`config.mk`:
```
export PLATFORM = asap7
export DESIGN_NAME = fifo_rd_stream_adapter
export DESIGN_NICKNAME = d
export VERILOG_FILES = /design/src/rtl/fifo_rd_stream_adapter.sv
export SDC_FILE = /design/constraint.sdc
export NUM_CORES = 1
export LEC_CHECK = 0
export ABC_AREA = 1
export BUFFER_PORTS_ARGS = -buffer_cell BUFx4_ASAP7_75t_R
export CAP_MARGIN = 15
export CORE_MARGIN = 0.5
export CORE_UTILIZATION = 45
export CORNER = BC
export CTS_CLUSTER_SIZE = 12
export DETAILED_ROUTE_END_ITERATION = 10
export HOLD_SLACK_MARGIN = 10.0
export PLACE_DENSITY = 0.74
export SLEW_MARGIN = 0
export SYNTH_ARGS = -nofsm -noshare
export SYNTH_HDL_FRONTEND = slang
export SYNTH_SLANG_ARGS = --single-unit
```
`constraint.sdc`:
```
# times in ps, capacitances in fF
create_clock -name rclk -period 260 [get_ports rclk]
set_input_delay 13 -clock rclk [delete_from_list [all_inputs] [get_ports rclk]]
set_output_delay 13 -clock rclk [all_outputs]
set_load 1 [all_outputs]
```
`src/rtl/fifo_rd_stream_adapter.sv`:
```
// fifo_rd_stream_adapter: FWFT FIFO read side to valid/ready stream via 2-entry buffer; FIFO_RD_STATS_EN adds word_cnt.
`ifndef DSIZE
`define DSIZE 8
`endif
module fifo_rd_stream_adapter #(
    parameter int DSIZE = `DSIZE
) (
    input  logic             rclk,
    input  logic             rrst,
    input  logic             drain_en,
    input  logic             rempty,
    input  logic [DSIZE-1:0] rdata,
    output logic             rinc,
    output logic             m_valid,
    output logic [DSIZE-1:0] m_data,
    input  logic             m_ready,
    output logic [1:0]       occupancy
`ifdef FIFO_RD_STATS_EN
    ,output logic [15:0]     word_cnt
`endif
);
    typedef enum logic [1:0] {EMPTY = 2'd0, ONE = 2'd1, FULL = 2'd2} state_t;
    state_t           r_state, w_next;
    logic [DSIZE-1:0] r_head, r_tail, w_head, w_tail;
    logic             w_push, w_pop;
    assign w_push    = !rrst && drain_en && !rempty && (r_state != FULL);
    assign w_pop     = m_valid && m_ready;
    assign rinc      = w_push;
    assign m_valid   = (r_state != EMPTY);
    assign m_data    = r_head;
    assign occupancy = r_state;
    always_comb begin
        w_next = state_t'(2'(r_state + {1'b0, w_push} - {1'b0, w_pop}));
        w_head = ((r_state == EMPTY || (r_state == ONE && w_pop)) && w_push) ? rdata :
                 (r_state == FULL && w_pop) ? r_tail : r_head;
        w_tail = (r_state == ONE && w_push && !w_pop) ? rdata : r_tail;
    end
    always_ff @(posedge rclk) begin
        if (rrst) r_state <= EMPTY;
        else r_state <= w_next;
    end
    always_ff @(posedge rclk) begin
        if (rrst) begin
            r_head <= '0;
            r_tail <= '0;
        end else begin
            r_head <= w_head;
            r_tail <= w_tail;
        end
    end
`ifdef FIFO_RD_STATS_EN
    logic [15:0] r_word_cnt;
    always_ff @(posedge rclk) begin
        if (rrst) r_word_cnt <= '0;
        else r_word_cnt <= r_word_cnt + 16'(w_pop);
    end
    assign word_cnt = r_word_cnt;
`endif
endmodule

```
==> results of run 1 <==
path summary, 6_finish.rpt:
path                                               end                     from  cells after the start  slack (ps)
worst max-delay path            m_data[7]$_SDFFE_PP0P_  occupancy[0]$_SDFF_PP0_                      5          72
worst min-delay path            m_data[1]$_SDFFE_PP0P_                     rrst                      3          11
worst max register to register  m_data[7]$_SDFFE_PP0P_  occupancy[0]$_SDFF_PP0_                      5          72
worst min register to register  r_tail[1]$_SDFFE_PP0P_   r_tail[1]$_SDFFE_PP0P_                      2          50
cell families after synthesis:
group,count (synthesis)
compound gates,22
buf+inv,29
flops,18
simple gates,56
worst reg2reg max path, stage by stage, from the launching register on:
cell and delay, ps:
DFFHQNx1 62, OAI21x1 59, INVx5 10, NAND2x2 25, NAND3x1 13, AOI21x1 9
per-layer routing:
| layer | up-vias | wire length, µm |
|---|---|---|
| M7 | - | 0 |
| M6 | 0 | 0 |
| M5 | 0 | 13 |
| M4 | 21 | 14 |
| M3 | 43 | 121 |
| M2 | 526 | 96 |
| M1 | 465 | - |
cell usage in the layout (no fill, tap or decap), drive strengths merged:
master and instances:
BUF 46, NOR2 25, INV 24, DFFHQN 18, NAND3 11, OAI21 10
AND2 9, AOI21 9, NOR3 9, AO21 2, NAND2 2, OA21 1
where the power goes:
group	switching, W	internal (W)
registers	0.00000163	0.000107
logic	0.0000228	0.0000207
clock network	0.0000350	0.0000249
total	0.0000595	0.000152
metrics by stage:
step	worst slack [ps]	hold WS, ps	power, W	cell area (µm²)	cells
2_1_floorplan	107	15.4	0.000138	17.0	125
4_1_cts	71.7	10.6	0.000213	21.4	210
3_3_place_gp	76.8	34.8	0.000150	19.7	188
5_1_grt	62.3	11.0	0.000218	21.4	210
3_5_place_dp	73.4	34.9	0.000150	19.7	188
6_report	72.0	10.9	0.000212	21.4	210
area by class of cell:
| class | instances | area, µm² |
|---|---|---|
| clock buffers | 4 | 0.335 |
| fillers | 197 | 14.5 |
| inverters | 24 | 1.27 |
| multi-input cells | 78 | 9.49 |
| flip-flops and latches | 18 | 5.25 |
| well taps | 44 | 1.28 |
| repair buffers | 42 | 3.76 |
what timing repair did:
action	in CTS	in global routing
hold endpoints to repair	17	0
endpoints found under the setup margin	0	0
hold buffers	18	0
flip-flops by register name, summed over array words and instances, names as in the netlist:
name	flops
m_data	8
r_tail	8
occupancy	2
==> results.tsv, run 1 <==
metric	value	unit
outcome	finished, final reports clean	
Worst-Margin Slew	95.0	ps
Most Used Layer, Global Route	M2	
M4 GRT Util	2.01	%
xor/xnor share of the synthesized area	0	%
count leader, synth	NOR2x1	
Syn Nets	138	
Rel. slew slack	70.3	%
kind of critical path	reg -> reg	
Worst-path clk slew	25	ps
Cells after Synth	125	
slowest stage delay, CP	62	ps
total power per unit cell area	9900	mW/mm²
die footprint	51.0	µm²
crit path max fanout	9	
cts repair resizes	0	
Compound-Gate Fraction of Synth Area	14.7	%
Util after Layout	59.5	%
Unique masters post-synth	19	
Ports	25	
Layout area overhead	26.0	%
Routed Antenna Nets	0	
maximum vdd drop	3040	µV
TNS Setup	0	ps
GR Util M2	15.2	%
H-tree depth	1	
Final Max Slew Viols	0	
Critical Path RT	284	ps
Post-synth ARST share	0	%
Hold Crit Class	in -> reg	
# rows	22	
first-pass GRT wire length	447	µm
Post-Route WL	246	µm
RSZ-0062 raised after global routing	no	
Die Wd	7.14	µm
fin nets	180	
post-synth top area share	30.9	%
final setup fails	0	
total track usage	7.03	%
crit start category	flip-flop	
DP HPWL	189	µm
residual DRC count	0	
GRT overflow	0	
CP Data Arrival Time	212	ps
setup bufs post-CTS	0	
CTS tree	done	
endpoint class of the critical path	flip-flop	
Initial Util	47.2	%
period utilization	72.3	%
skew final	2.40	ps
final hold viol count	0	
fmax	5320	MHz
die height	7.14	µm
Static Leak	12.4	nW
DRT iter0 DRCs	20	
Period minus WS final	188	ps
largest family of logic cells by synthesized area	simple AND/OR/NAND/NOR gates	
adder-cell share of the synthesized area	0	%
drt pass-1 iters	2	
number of buffers created by CTS	3	
largest net degree at the start of global routing	19	
Syn. warnings	1	
antenna cell count	0	
CTS max path bufs	2	
commonest cells in the netlist	NOR2x1, INVx1, DFFHQNx1, OAI21x1	
Crit path max-delay family	compound AO/OA/AOI/OAI gates	
Bufs and invs on worst path	1	
Skew-Pair Late Insertion Delay	34	ps
top cells by area, synth	DFFHQNx1, NOR2x1, NAND3x1	
simple-gate share of the synthesized area	41.2	%
share of the yosys chip area belonging to registers	30.9	%
Root Buffer Master	BUFx2	
Port Buffer Count	24	
vias in the first global route	1053	
Mapped Area	17.0	µm²
grt M3 use	13.8	%
CP Cell Sequence	OAI21x1 > INVx5 > NAND2x2 > NAND3x1 > AOI21x1	
clk sink count	18	
slowest cell on the critical path	DFFHQNx1	
Yosys top cell by area	DFFHQNx1	
Via Count	1055	
share of layout cells above drive strength 1	39.2	%
Max Cap Violations	0	
syn avg cell area	0.136	µm²
post-DR vias/cell	5.02	
Core Area	35.9	µm²
Yosys reg bits	18	
routability cong.	0.472	
routed length per placed instance	1.17	µm
ys flop type	DFFHQNx1	
Power figures use the tool's default switching activity.
==> inputs of run 2 (changes only) <==
==> constraint.sdc (replaced) <==
# times in ps, capacitances in fF
create_clock -name rclk -period 200 [get_ports rclk]
set_input_delay 10 -clock rclk [delete_from_list [all_inputs] [get_ports rclk]]
set_output_delay 10 -clock rclk [all_outputs]
set_load 1 [all_outputs]
==> run 2 against run 1 <==
Compared with the run above:
- combinational power increased by 32%
- critical path type unchanged
- count of clock-buffer cells in the layout decreased by 1
- routed wire length unchanged
- critical path depth decreased by 1
- utilization increased by 0.12 points
- highest routed layer unchanged
- largest power group unchanged
==> results.tsv, run 2 (same netlist as run 1, synthesis figures left out) <==
metric	value	unit
outcome	finished, final reports clean	
CP Cell Sequence	NOR2x1 > NAND3x2 > OAI21x1 > NOR2x2	
fmax	6020	MHz
die footprint	51.0	µm²
fin nets	182	
DRT iter0 DRCs	3	
Hold Crit Class	in -> reg	
TNS Setup	0	ps
worst setup margin	34.0	ps
Final Max Slew Viols	0	
Placed Instance Area	19.8	µm²
slowest cell on the critical path	DFFHQNx1	
Total Power	0.000261	W
drt pass-1 iters	3	
H-tree depth	1	
vias in the first global route	1096	
crit start category	flip-flop	
setup bufs post-CTS	0	
Worst-Margin Slew	87.7	ps
kind of critical path	reg -> reg	
Port Buffer Count	24	
routed length per placed instance	1.17	µm
Die Wd	7.14	µm
residual DRC count	0	
crit path max fanout	17	
Bufs and invs on worst path	0	
period utilization	83.0	%
antenna cell count	0	
Period minus WS final	166	ps
maximum vdd drop	3260	µV
final setup fails	0	
register-to-register setup slack	34	ps
Post-Route WL	246	µm
Max Cap Violations	0	
DP HPWL	188	µm
Ports	25	
DP Worst Slack	32.1	ps
share of layout cells above drive strength 1	39.5	%
first-pass GRT wire length	446	µm
skew final	1.48	ps
largest net degree at the start of global routing	19	
Critical R2R Capture	r_tail[6]$_SDFFE_PP0P_	
Layout area overhead	26.3	%
routability cong.	0.476	
# rows	22	
clk sink count	18	
Post-Place Cells	189	
total power per unit cell area	12200	mW/mm²
commonest cells after routing, fill and taps aside	NOR2x1, BUFx4, BUFx2	
Core Area	35.9	µm²
number of buffers created by CTS	3	
Design Area, Final	21.4	µm²
Via Count	1070	
GRT overflow	0	
r2r startpoint	occupancy[0]$_SDFF_PP0_	
CTS tree	done	
Static Leak	12.5	nW
cts repair resizes	0	
Critical Path RT	226	ps
Initial Util	47.2	%
slowest stage delay, CP	64	ps
Worst-path clk slew	23	ps
worst r2r path cells	4	
worst hold stages	5	
Crit path max-delay family	simple AND/OR/NAND/NOR gates	
CTS max path bufs	2	
CP Data Arrival Time	192	ps
endpoint class of the critical path	flip-flop	
Rel. slew slack	72.6	%
Skew-Pair Late Insertion Delay	33	ps
post-DR vias/cell	5.07	
worst hold start	rrst	
Hold Crit Endpoint	r_tail[1]$_SDFFE_PP0P_	
Routed Antenna Nets	0	
number of hold buffers added after CTS	19	
RSZ-0062 raised after global routing	no	
final hold viol count	0	
total track usage	7.01	%
Final Non-Filler Cells	211	
Root Buffer Master	BUFx2	
die height	7.14	µm
==> run 2: metrics by stage <==
step	utilization, %	hold WS, ps
6_report	59.7	17.0
3_3_place_gp	55.2	31.9
3_5_place_dp	55.2	32.0
2_1_floorplan	-	12.4
5_1_grt	59.7	16.5
4_1_cts	59.7	16.6
==> run 2: layer usage <==
metal | global-route usage [%] | wire length, µm | vias to the layer above
M1 | - | - | 468
M2 | 15.9 | 105 | 546
M3 | 13.6 | 119 | 36
M4 | 1.84 | 11 | 20
M5 | 3.02 | 10 | 0
M6 | 0 | 0 | 0
M7 | 0 | 0 | -
==> run 2: area by class of cell <==
type | count | area [µm²]
Fill cell | 201 | 14.5
Sequential cell | 18 | 5.25
Tap cell | 44 | 1.28
Inverter | 24 | 1.27
Multi-Input combinational cell | 78 | 9.49
Timing Repair Buffer | 44 | 3.92
Clock buffer | 3 | 0.219
==> run 2: how the worst max path moves through the flow <==
stage / start / to / slack (ps) / cells past startpoint
after floorplan: occupancy[1]$_SDFF_PP0_ / m_data[0]$_SDFFE_PP0P_ / 47 / 6
after detailed placement: occupancy[0]$_SDFF_PP0_ / r_tail[6]$_SDFFE_PP0P_ / 32 / 4
after CTS: occupancy[1]$_SDFF_PP0_ / rinc / 34 / 4
after global placement: occupancy[0]$_SDFF_PP0_ / r_tail[6]$_SDFFE_PP0P_ / 36 / 4
final: occupancy[0]$_SDFF_PP0_ / r_tail[6]$_SDFFE_PP0P_ / 34 / 4
after global routing: occupancy[0]$_SDFF_PP0_ / r_tail[6]$_SDFFE_PP0P_ / 25 / 4
==> run 2: tightest hold or removal path, delay by kind of cell <==
kind | cells | cell delay (ps)
buffers and inverters | 3 | 40
AOI/OAI and AO/OA | 1 | 6
and+or+nand+nor | 1 | 6
==> run 2: power by group <==
| part | leakage [nW] | internal [W] | switching [W] |
|---|---|---|---|
| combinational | 9.39 | 0.0000274 | 0.0000299 |
| sequential | 2.96 | 0.000139 | 0.00000213 |
| clock | 0.130 | 0.0000206 | 0.0000423 |
==> inputs of run 3 (changes only) <==
==> constraint.sdc (replaced) <==
# times in ps, capacitances in fF
create_clock -name rclk -period 160 [get_ports rclk]
set_input_delay 8 -clock rclk [delete_from_list [all_inputs] [get_ports rclk]]
set_output_delay 8 -clock rclk [all_outputs]
set_load 1 [all_outputs]
==> run 3 against run 2 <==
Compared with the run above:
- design area up 5.7%
- sequential power up 24%
- critical path depth unchanged
- sequential share of layout area down 1.3 points
- critical path type is now reg -> out
- setup slack worse by 33 ps
- total power up 34%
- first-iteration DRC count up 67%
- cell count up 6.2%
- highest routed layer unchanged
- largest cell class unchanged
- register-to-register slack worse by 25 ps
- routed wire length up 12%
==> results.tsv, run 3 (same netlist as run 1, synthesis figures left out) <==
metric	value	unit
commonest cells after routing, fill and taps aside	BUFx2, NOR2x1, BUFx4	
maximum vdd drop	5320	µV
final setup fails	0	
vias in the first global route	1122	
antenna cell count	0	
Worst-Margin Slew	67.6	ps
cts repair resizes	0	
slowest stage delay, CP	46	ps
largest net degree at the start of global routing	18	
CTS tree	done	
Filler Cells Inserted	182	
Skew-Pair Late Insertion Delay	33	ps
outcome	finished, final reports clean	
crit start category	flip-flop	
GRT overflow	0	
kind of critical path	reg -> out	
Crit path max-delay family	buffers and inverters	
die height	7.14	µm
final hold slack	13.8	ps
fin nets	194	
Root Buffer Master	BUFx2	
CP Cell Sequence	BUFx3 > AO21x1 > INVx1 > BUFx4	
clk sink count	18	
slowest cell on the critical path	DFFHQNx1	
Via Count	1142	
Hold Crit Class	in -> reg	
Max Cap Violations	0	
Post-Route WL	275	µm
grt M3 use	14.0	%
post-DR vias/cell	5.10	
Ports	25	
Critical Path RT	152	ps
residual DRC count	0	
die footprint	51.0	µm²
Final Max Slew Viols	0	
H-tree depth	1	
CTS max path bufs	2	
Core Area	35.9	µm²
total track usage	7.22	%
Bufs and invs on worst path	3	
endpoint class of the critical path	output pin	
Routed Antenna Nets	0	
Initial Util	47.2	%
Rel. slew slack	78.9	%
crit path max fanout	5	
routed length per placed instance	1.23	µm
Worst-path clk slew	23	ps
DP HPWL	192	µm
Period minus WS final	159	ps
Post-Place Cells	193	
Most Used Layer, Global Route	M2	
TNS Setup	0	ps
number of buffers created by CTS	3	
GR Util M2	16.4	%
CP Data Arrival Time	151	ps
period utilization	99.2	%
routability cong.	0.472	
final hold viol count	0	
M4 GRT Util	1.51	%
DRT iter0 DRCs	5	
first-pass GRT wire length	457	µm
share of layout cells above drive strength 1	43.9	%
commonest non-fill, non-tap cell in the layout	BUFx2	
total power per unit cell area	15400	mW/mm²
Port Buffer Count	24	
drt pass-1 iters	2	
skew final	1.48	ps
fmax	6300	MHz
Die Wd	7.14	µm
# rows	22	
Static Leak	14.2	nW
Final Non-Filler Cells	224	
Layout area overhead	33.5	%
-- run 3: where the power goes --
part,switching (W),internal [W],total (W),leakage [nW]
logic,0.0000398,0.0000375,0.0000773,11.1
clock network,0.0000563,0.0000405,0.0000968,0.217
registers,0.00000152,0.000173,0.000175,2.96
-- run 3: per-layer routing --
layer	wire length [µm]	part of all wire (%)	up-vias
M2	110	40	589
M7	0	0	-
M5	14	5.1	0
M3	137	50	38
M6	0	0	0
M1	-	-	493
M4	13	4.7	22
-- run 3: path summary, 6_finish.rpt --
| path | from | endpoint | slack [ps] | cells past startpoint |
|---|---|---|---|---|
| max | occupancy[0]$_SDFF_PP0_ | rinc | 1 | 4 |
| min | m_ready | occupancy[0]$_SDFF_PP0_ | 14 | 4 |
| max reg2reg | occupancy[1]$_SDFF_PP0_ | r_tail[5]$_SDFFE_PP0P_ | 9 | 6 |
| min reg2reg | r_tail[4]$_SDFFE_PP0P_ | r_tail[4]$_SDFFE_PP0P_ | 52 | 2 |
-- run 3: stage by stage --
step | total power [W] | cell area, µm² | worst slack (ps) | utilization, %
floorplan | 0.000224 | 17.0 | 6.55 | -
CTS | 0.000348 | 22.3 | 2.07 | 62.2
global placement | 0.000245 | 20.2 | 16.6 | 56.3
detailed placement | 0.000246 | 20.2 | 15.4 | 56.3
finish | 0.000349 | 22.7 | 1.33 | 63.1
global route | 0.000357 | 22.7 | -2.88 | 63.1
-- run 3: layout make-up --
type,instances,area (µm²),share of cell area [%]
well taps,44,1.28,5.66
repair buffers,56,5.03,22.2
inverters,24,1.27,5.60
flip-flops and latches,18,5.25,23.2
clock buffers,4,0.335,1.48
multi-input cells,78,9.49,41.9
-- run 3: worst register-to-register path, stage delays in order, from the launching register on --
cell	delay [ps]
DFFHQNx1	42
BUFx3	21
BUFx6f	14
NAND3x2	29
OAI21x1	17
BUFx2	16
NOR2x1	7
-- run 3: what timing repair did --
action | 4_1_cts | 5_1_grt
hold buffers | 23 | 0
endpoints found under the setup margin | 1 | 1
hold endpoints to repair | 17 | 0
setup buffers | 1 | 3
